<file path="config.mk">
export PLATFORM = ihp-sg13g2
export DESIGN_NAME = timeslice_rr_arbiter
export DESIGN_NICKNAME = d
export VERILOG_FILES = /design/src/rtl/timeslice_rr_arbiter.sv
export SDC_FILE = /design/constraint.sdc
export NUM_CORES = 1
export LEC_CHECK = 0
export BUFFER_PORTS_ARGS = -buffer_cell sg13g2_buf_2
export CAP_MARGIN = 20
export CORE_MARGIN = 17
export CORE_UTILIZATION = 30
export CTS_CLUSTER_SIZE = 7
export DETAILED_ROUTE_END_ITERATION = 6
export PLACE_DENSITY = 0.44
export SKIP_LAST_GASP = 1
export SYNTH_ARGS = -nofsm -noshare
export SYNTH_HDL_FRONTEND = slang
export SYNTH_SLANG_ARGS = --single-unit
</file>
<file path="constraint.sdc">
create_clock -name i_clk -period 2.5 [get_ports i_clk]
set_clock_uncertainty 0.2 [all_clocks]
set_input_delay 0.25 -clock i_clk [delete_from_list [all_inputs] [get_ports i_clk]]
set_output_delay 0.25 -clock i_clk [all_outputs]
set_load 0.01 [all_outputs]
</file>
<file path="src/rtl/timeslice_rr_arbiter.sv">
// -----------------------------------------------------------------------------
// timeslice_rr_arbiter
//
// Round-robin arbiter that grants the shared resource for a time slice of
// k cycles.  The slice length is sampled from i_k when a grant starts.  A
// slice ends early when the grantee drops its request.  At every slice end
// the next requester in round-robin order is granted on the same edge, so no
// idle cycle appears between grants.
//
// Ports
//   i_clk        clock, all state changes on the rising edge
//   i_reset      synchronous active-high reset
//   i_k          slice length in cycles (0 behaves as 1), sampled at grant start
//   i_req        request vector, bit i belongs to requester i
//   o_grant      one-hot grant, all-zero when idle (registered)
//   o_busy       high whenever o_grant is non-zero (registered)
//   o_slice_end  high during the final cycle of a slice (registered)
// -----------------------------------------------------------------------------
module timeslice_rr_arbiter #(
   parameter int N = 4,
   parameter int W = 3
) (
   input  logic         i_clk,
   input  logic         i_reset,
   input  logic [W-1:0] i_k,
   input  logic [N-1:0] i_req,
   output logic [N-1:0] o_grant,
   output logic         o_busy,
   output logic         o_slice_end
);

   localparam int LW = (N > 1) ? $clog2(N) : 1;

   typedef enum logic {
      IDLE,
      GRANT
   } state_t;

   state_t         state;
   state_t         state_nxt;
   logic [W-1:0]   cnt;
   logic [W-1:0]   cnt_nxt;
   logic [W-1:0]   k_lat;
   logic [W-1:0]   k_lat_nxt;
   logic [LW-1:0]  last;
   logic [LW-1:0]  last_nxt;
   logic [LW-1:0]  winner;
   logic           found;
   logic           holder_req;
   logic           slice_over;
   logic           take_new;
   logic [N-1:0]   grant_nxt;

   // Round-robin search: start just after the most recent grantee and wrap
   // around so that the most recent grantee itself is the last candidate.
   always_comb begin : winner_search
      int idx;
      winner = last;
      found  = 1'b0;
      idx    = 0;
      for (int off = 1; off <= N; off++) begin
         idx = int'(last) + off;
         if (idx >= N) begin
            idx = idx - N;
         end
         if (!found && i_req[idx]) begin
            winner = LW'(idx);
            found  = 1'b1;
         end
      end
   end

   // The registered one-hot grant identifies the current holder, so masking
   // the request vector with it tells whether the holder still wants the
   // resource.  A dropped request ends the slice regardless of the counter.
   // In IDLE the grant is zero, so a new arbitration is always allowed.
   always_comb begin
      holder_req = |(i_req & o_grant);
      slice_over = !holder_req || (cnt == (k_lat - W'(1)));
      take_new   = (state == IDLE) || slice_over;

      state_nxt  = state;
      grant_nxt  = o_grant;
      cnt_nxt    = cnt + W'(1);
      k_lat_nxt  = k_lat;
      last_nxt   = last;

      if (take_new) begin
         cnt_nxt = '0;
         if (found) begin
            state_nxt = GRANT;
            grant_nxt = {{(N-1){1'b0}}, 1'b1} << winner;
            k_lat_nxt = (i_k == '0) ? W'(1) : i_k;
            last_nxt  = winner;
         end else begin
            state_nxt = IDLE;
            grant_nxt = '0;
         end
      end
   end

   // All outputs are registered.  o_slice_end is raised on the edge that
   // enters the final cycle of a slice, so it is high throughout that cycle.
   // Entering that cycle implies the holder was still requesting at the edge.
   // A one-cycle slice enters its final cycle at the granting edge itself.
   always_ff @(posedge i_clk) begin
      if (i_reset) begin
         state       <= IDLE;
         cnt         <= '0;
         k_lat       <= W'(1);
         last        <= LW'(N - 1);
         o_grant     <= '0;
         o_busy      <= 1'b0;
         o_slice_end <= 1'b0;
      end else begin
         state       <= state_nxt;
         cnt         <= cnt_nxt;
         k_lat       <= k_lat_nxt;
         last        <= last_nxt;
         o_grant     <= grant_nxt;
         o_busy      <= |grant_nxt;
         o_slice_end <= (state_nxt == GRANT) && (cnt_nxt == (k_lat_nxt - W'(1)));
      end
   end

endmodule

</file>
==> run metrics, run 1 <==
outcome finished clean; Hold Fails Final Rpt 0; RSZ-0062 raised after global routing no; Worst Tran Pin Value 363.6 ps; Worst-Skew Late Latency 180 ps; Seq/Total Area, Yosys 0.4437; worst setup margin 938.9 ps; vias in the first global route 817; Die X 105.8 microns; grt ovf 0; I/O Buffers 14; Synth top area share 0.4437; post-cts resize count 0; Pwr per Cell Area 280.1 mW/mm^2; fillers 330; Ports 15; share of cells above drive strength 1 0.1385; max-fanout violation count 0; CTS buffer count 3; max cap viols 0; htree depth 1; first-pass GRT wire length 4572 microns; mean post-synth cell area 15.46 sq um; Main synth FF type dfrbpq_1; initial antenna violation count 0; setup TNS 0 ps; fin. max-slew vios 0; critical path type reg -> reg; CP max stage delay 260 ps; critical-path cell list xnor2_1 -> and2_1 -> a22oi_1 -> a21o_1 -> mux2_1 -> or2_1; Setup crit end kind flip-flop; Netlist cell types 24; # DRC 0; synth warn 1; routed len/inst 21.47 microns; DRT Pass-1 Iters 4; die span in y 105.8 microns; most area-hungry cell type in the Yosys netlist dfrbpq_1; clk slew on worst S/H paths 50 ps; post-synthesis instance total 100; CTS hold repair buffers 0; Max VDD drop 1.899 mV; layout overhead on the synthesized area 16.08%; clock root cell buf_4; tap cells 0; fin crit share 0.6244; final WL 2791 microns; post-DP HPWL 2171 microns; n_diodes 0; via/cell ratio 5.854; Vias 761; clock buffer depth 2; First DRT Iteration DRCs 17; Period minus WS final 1561 ps; FMAX 0.6406 GHz; CTS sink count 14; postcts setup bufs 0; CORE AREA 0.004834 sq mm; final RePlAce weighted congestion 0.4704; Rel. slew slack 0.8550; Seq cells post-synth 14; GRT Util Overall 0.03763; antenna-violating nets left 0; Worst EP arrival 1430 ps; row cnt 18; largest cells by area after synthesis dfrbpq_1 (44%), mux2_1 (4.7%), a22oi_1 (4.2%); Final Setup Violations 0; TritonCTS clock tree done; Cell Area, Synth 0.001546 sq mm; Hold WC Path Type in -> reg; Slowest-stage cell, CP a21o_1; largest net degree at the start of global routing 9; Worst EP required 2370 ps; post-layout power 0.0005025 W; pre-CTS setup slack 903.6 ps; CP max FO 6; initial core utilization 0.3198; die area 0.01119 sq mm; Worst setup SP type flip-flop; layout net count 141; Pleak 192.2 nW
cell type report:
| class | instances | area [sq um] | share of cell area |
|---|---|---|---|
| sequential | 14 | 685.8 | 0.3822 |
| tie | 14 | 101.6 | 0.05662 |
| timing repair buffer | 16 | 141.5 | 0.07887 |
| inverter | 6 | 32.66 | 0.01820 |
| multi-input combinational | 77 | 789.3 | 0.4398 |
| clock buffer | 3 | 43.55 | 0.02427 |
synth_stat cells (all sizes together), types with 5 or more instances:
| cell | instances |
|---|---|
| a21oi | 6 |
| a22oi | 6 |
| dfrbpq | 14 |
| inv | 6 |
| nand2 | 6 |
| nand3 | 7 |
| nand3b | 5 |
| nor2 | 8 |
| nor2b | 7 |
path summary, 6_finish.rpt:
check | from | slack, ps | cells past startpoint | to
min reg2reg | o_grant[0]$_SDFF_PP0_ | 140 | 2 | o_grant[0]$_SDFF_PP0_
min | i_reset | 40 | 2 | k_lat[1]$_SDFF_PP0_
max reg2reg | cnt[2]$_SDFF_PP0_ | 940 | 6 | last[0]$_SDFFE_PP1P_
max | cnt[2]$_SDFF_PP0_ | 940 | 6 | last[0]$_SDFFE_PP1P_
worst max-delay path, delay by kind of cell, from the launching register on:
family           cells  cell delay [ps]
AND/OR/NAND/NOR      2              220
flip-flops           1              200
AO/OA/AOI/OAI        2              490
XOR/XNOR             1              140
multiplexers         1              190
metrics by stage:
step | hold slack, ps | std cells | area, sq um | util
after detailed placement | 122.7 | 127 | 1751 | 0.3622
final | 38.23 | 130 | 1794 | 0.3712
after CTS | 36.11 | 130 | 1794 | 0.3712
after floorplan | 99.17 | 113 | 1640 | -
after global routing | 37.41 | 130 | 1794 | 0.3712
after global placement | 131.1 | 127 | 1751 | 0.3622
cells in the final DEF (no fill, tap or decap), types with 2 or more instances in the layout:
| master | count |
|---|---|
| nor4_1 | 3 |
| nand2b_1 | 4 |
| nor2b_1 | 7 |
| buf_2 | 14 |
| a22oi_1 | 6 |
| o21ai_1 | 4 |
| nor3_1 | 4 |
| inv_1 | 6 |
| a21oi_1 | 6 |
| buf_4 | 3 |
| and2_1 | 2 |
| nand3b_1 | 5 |
| nor2_1 | 8 |
| a21o_1 | 4 |
| xnor2_1 | 3 |
| nand2_1 | 5 |
| buf_1 | 2 |
| tiehi | 14 |
| mux2_1 | 4 |
| or2_1 | 2 |
| dfrbpq_1 | 14 |
| nand3_1 | 7 |
report_power, final:
group          switching, W  internal [W]
Clock             0.0000497     0.0000444
Combinational     0.0000402     0.0000375
Sequential        0.0000122      0.000318
Total              0.000102      0.000400
cells by family (layout without fill, tap and decap cells):
logic type                Yosys count  in the layout  synth area share
and+or+nand+nor                    48             48            0.2829
AOI/OAI and AO/OA                  21             21            0.1431
DFF                                14             14            0.4437
buffers and inverters               8             25           0.04109
xor gates and xnor gates            4              4           0.03756
muxes                               4              4           0.04696
other                               1             14          0.004696
state kept, by name, indices dropped and copies added, names as in the netlist:
name / count
o_busy: 1
cnt: 3
o_slice_end: 1
last: 2
o_grant: 4
k_lat: 3
per-layer routing:
metal	part of all wire	up-vias	GRT usage	routed length, microns
Metal5	0	-	0	0
Metal4	0.0021	0	0	6
Metal3	0.51	5	0.06788	1410
Metal2	0.49	346	0.08417	1374
Metal1	-	410	-	-
No activity file was read; power rests on OpenSTA's default activity.
==> inputs of run 2 (changes only) <==
==> constraint.sdc (replaced) <==
create_clock -name i_clk -period 1.6 [get_ports i_clk]
set_clock_uncertainty 0.2 [all_clocks]
set_input_delay 0.16 -clock i_clk [delete_from_list [all_inputs] [get_ports i_clk]]
set_output_delay 0.16 -clock i_clk [all_outputs]
set_load 0.01 [all_outputs]
==> run metrics, run 2 (same netlist as run 1, synthesis figures left out) <==
outcome finished clean; clock buffer depth 2; WL Metal2 1285 microns; layout overhead on the synthesized area 19.60%; Die X 105.8 microns; Ports 15; Max VDD drop 2.711 mV; GRT Util Overall 0.03630; Vias 777; Worst setup SP type flip-flop; FMAX 0.7055 GHz; buffer and inverter count on the worst path 0; CP max FO 6; via/cell ratio 5.756; Metal4 WL 66 microns; max-fanout violation count 0; Worst Hold Path EP k_lat[0]$_SDFF_PP1_; setup TNS 0 ps; Multi-input gate area 789.3 sq um; fillers 327; number of cells on the worst hold path 4; Pleak 189.8 nW; clock root cell buf_4; die span in y 105.8 microns; Worst Tran Pin Value 259.3 ps; fin crit share 0.8859; fin. max-slew vios 0; final core occ 0.3825; initial core utilization 0.3198; max cap viols 0; most frequent cells in the layout dfrbpq_1 (14), tiehi (14), buf_2 (14); Hold Fails Final Rpt 0; Worst EP required 1470 ps; Hold WC Path Type in -> reg; RSZ-0062 raised after global routing no; # DRC 0; storage element area 685.8 sq um; share of cells above drive strength 1 0.1333; clk slew on worst S/H paths 50 ps; RR Endpoint last[0]$_SDFFE_PP1P_; critical path type reg -> reg; CTS sink count 14; Pwr per Cell Area 424.0 mW/mm^2; htree depth 1; die area 0.01119 sq mm; top cell family by delay on the critical path compound AO/OA/AOI/OAI gates; Setup crit end kind flip-flop; routed len/inst 19.81 microns; final WL 2674 microns; Top Registers o_grant x4, cnt x3, k_lat x3; vias in the first global route 846; pre-CTS setup slack 178.7 ps; TritonCTS clock tree done; Worst EP arrival 1290 ps; setup slack, reg-to-reg 180 ps; antenna-violating nets left 0; DRT Pass-1 Iters 4; grt ovf 0; final RePlAce weighted congestion 0.4702; CORE AREA 0.004834 sq mm; n_diodes 0; max reg flops 4; layout net count 146; CTS buffer count 3; first-pass GRT wire length 4514 microns; Rel. slew slack 0.8966; largest net degree at the start of global routing 9; Slowest-stage cell, CP a21o_1; post-DP HPWL 2143 microns; initial antenna violation count 0; Reg with most FFs o_grant; R2R Path Start cnt[2]$_SDFF_PP0_; Cell Area, Placed 0.001773 sq mm; wire length on Metal3 1322 microns; tap cells 0; CP max stage delay 230 ps; HP Start i_k[2]; design area 0.001849 sq mm; Period minus WS final 1417 ps; row cnt 18; I/O Buffers 14; First DRT Iteration DRCs 36; Final Setup Violations 0; Worst R2R Path Depth 6; worst setup margin 182.5 ps; critical-path cell list xnor2_1 -> and2_1 -> a22oi_1 -> a21o_1 -> mux2_1 -> or2_1; Worst-Skew Late Latency 180 ps
[run 2: how the worst max path moves through the flow]
| stage | to | startpoint | slack (ps) | cells after the start |
|---|---|---|---|---|
| 2_1_floorplan | last[0]$_SDFFE_PP1P_ | cnt[2]$_SDFF_PP0_ | 200 | 7 |
| 3_3_place_gp | last[0]$_SDFFE_PP1P_ | i_req[1] | 170 | 7 |
| 3_5_place_dp | last[0]$_SDFFE_PP1P_ | i_req[1] | 180 | 7 |
| 4_1_cts | k_lat[1]$_SDFF_PP0_ | cnt[2]$_SDFF_PP0_ | 180 | 6 |
| 5_1_grt | k_lat[1]$_SDFF_PP0_ | cnt[0]$_SDFF_PP0_ | 100 | 6 |
| 6_report | last[0]$_SDFFE_PP1P_ | cnt[2]$_SDFF_PP0_ | 180 | 6 |
[run 2: cell type report]
type	count	area share
multi-input cells	77	0.4269
flip-flops and latches	14	0.3710
repair buffers	21	0.1060
tie cells	14	0.05496
inverters	6	0.01766
clock buffers	3	0.02355
[run 2: repair_timing]
item | CTS | global route
endpoints found under the hold margin | 6 | 0
endpoints found under the setup margin | 0 | 0
setup buffers | 0 | 0
hold buffers | 2 | 0
resized for setup | 0 | 0
[run 2: power by group]
group | total, W | switching (W) | internal, W
Sequential | 0.000515 | 0.0000175 | 0.000498
Combinational | 0.000127 | 0.0000640 | 0.0000631
Clock | 0.000142 | 0.0000722 | 0.0000693
[run 2: tightest hold or removal path, cell delays in order]
cell and delay, ps:
buf_2 70, nor2_1 50, nor4_1 40, a21oi_1 40
[run 2: per-layer routing]
| metal | part of all wire | vias to the layer above | global-route usage |
|---|---|---|---|
| Metal2 | 0.48 | 342 | 0.08023 |
| Metal3 | 0.49 | 16 | 0.06623 |
| Metal5 | 0 | - | 0 |
| Metal1 | - | 419 | - |
| Metal4 | 0.025 | 0 | 0 |
[run 2: through the flow]
stage               hold slack [ps]   power, W  std cells
global placement              106.0  0.0006461        130
detailed placement            111.7  0.0006456        130
floorplan                     22.60  0.0006056        113
CTS                           51.92  0.0007916        135
finish                        55.48  0.0007840        135
global route                  70.23  0.0008204        135
==> inputs of run 3 (changes only) <==
--- a/config.mk
+++ b/config.mk
@@ -12,6 +12,7 @@
 export CTS_CLUSTER_SIZE = 7
 export DETAILED_ROUTE_END_ITERATION = 6
 export PLACE_DENSITY = 0.44
+export REMOVE_ABC_BUFFERS = 1
 export SKIP_LAST_GASP = 1
 export SYNTH_ARGS = -nofsm -noshare
 export SYNTH_HDL_FRONTEND = slang
==> run metrics, run 3 (same netlist as run 1, synthesis figures left out) <==
outcome finished clean; max reg flops 4; clock root cell buf_4; Worst setup SP type flip-flop; Worst Tran Pin Value 267.3 ps; share of cells above drive strength 1 0.1387; critical path type reg -> reg; first-pass GRT wire length 4701 microns; htree depth 1; RSZ-0062 raised after global routing no; Hold Fails Final Rpt 0; CTS buffer count 3; commonest non-fill, non-tap cell in the layout buf_2; Max VDD drop 1.505 mV; GRT Util Overall 0.03857; clk slew on worst S/H paths 50 ps; Worst EP arrival 1290 ps; n_diodes 0; RR Endpoint o_grant[3]$_SDFF_PP0_; Die X 105.8 microns; largest net degree at the start of global routing 9; fin. max-slew vios 0; Final Setup Violations 0; die span in y 105.8 microns; Hold WC Path Type in -> reg; CTS sink count 14; Top Registers o_grant x4, cnt x3, k_lat x3; setup slack, reg-to-reg 160 ps; grt ovf 0; max cap viols 0; Setup crit end kind flip-flop; Vias 772; R2R Path Start cnt[2]$_SDFF_PP0_; TritonCTS clock tree done; final WL 2801 microns; max-fanout violation count 0; Ports 15; via/cell ratio 5.635; die area 0.01119 sq mm; most frequent cells in the layout buf_2 (15), dfrbpq_1 (14), tiehi (14); layout overhead on the synthesized area 20.66%; initial core utilization 0.3198; hold slack 62.09 ps; tap cells 0; setup TNS 0 ps; Worst R2R Path Depth 8; CP endpoint o_grant[3]$_SDFF_PP0_; Worst EP required 1450 ps; layout net count 148; Crit. Startpoint cnt[2]$_SDFF_PP0_; I/O Buffers 14; Worst-Skew Late Latency 180 ps; fin crit share 0.8991; Pleak 188.1 nW; vias in the first global route 815; DRT Pass-1 Iters 4; CORE AREA 0.004834 sq mm; Reg with most FFs o_grant; Rel. slew slack 0.8934; final RePlAce weighted congestion 0.4894; # DRC 0; routed len/inst 20.45 microns; antenna-violating nets left 0; Pwr per Cell Area 424.3 mW/mm^2; First DRT Iteration DRCs 13; row cnt 18; clock buffer depth 2; Period minus WS final 1438 ps; CP max FO 8; initial antenna violation count 0; post-DP HPWL 2187 microns; FMAX 0.6952 GHz
-- run 3: cell types whose count changed in the layout (fill, tap and decap cells not counted) --
cell	change
buf_1	+1
buf_2	+1
-- run 3: how the worst min path moves through the flow --
stage                                      from                     to  cells after the start
final                                    i_k[1]    k_lat[1]$_SDFF_PP0_                      3
after global routing                     i_k[2]    k_lat[2]$_SDFF_PP0_                      3
after CTS                                i_k[2]    k_lat[2]$_SDFF_PP0_                      3
after detailed placement  o_grant[1]$_SDFF_PP0_  o_grant[1]$_SDFF_PP0_                      2
after global placement    o_grant[1]$_SDFF_PP0_  o_grant[1]$_SDFF_PP0_                      2
after floorplan                         i_reset  o_grant[0]$_SDFF_PP0_                      1
-- run 3: worst max-delay path: stages (launching register included) --
cell and delay, ps:
dfrbpq_1 210, xnor2_1 160, and2_1 140, a22oi_1 90
buf_2 130, nand2_2 100, buf_1 100, nand3b_1 90
a21oi_1 90
-- run 3: cell type report --
class,instances,area (sq um)
fill,336,2968
tie,14,101.6
sequential,14,685.8
timing repair buffer,23,212.3
inverter,6,32.66
clock buffer,3,43.55
multi-input combinational,77,789.3
-- run 3: layer usage --
layer / GRT usage / vias up / wire, microns
Metal5: 0 / - / 0
Metal4: 0 / 0 / 56
Metal3: 0.06325 / 14 / 1376
Metal2: 0.09470 / 336 / 1368
Metal1: - / 422 / -
-- run 3: power breakdown --
group	switching [W]	total [W]	internal, W
logic	0.0000651	0.000130	0.0000647
registers	0.0000183	0.000516	0.000498
clock network	0.0000762	0.000146	0.0000694
-- run 3: stage by stage --
stage / cells / total power (W) / worst slack (ps) / util / cell area, sq um
after floorplan: 111 / 0.0005993 / 199.0 / - / 1609
after global placement: 131 / 0.0006489 / 127.0 / 0.3682 / 1780
after detailed placement: 131 / 0.0006476 / 134.8 / 0.3682 / 1780
after CTS: 136 / 0.0007936 / 124.3 / 0.3840 / 1856
after global routing: 137 / 0.0008276 / 15.00 / 0.3859 / 1865
final: 137 / 0.0007913 / 161.5 / 0.3859 / 1865
-- run 3: what timing repair did --
action                                 in CTS  in global routing
endpoints found under the hold margin       4                  0
hold buffers                                2                  0
setup buffers                               0                  1
resized for setup                           0                  1
setup endpoints to repair                   0                  2
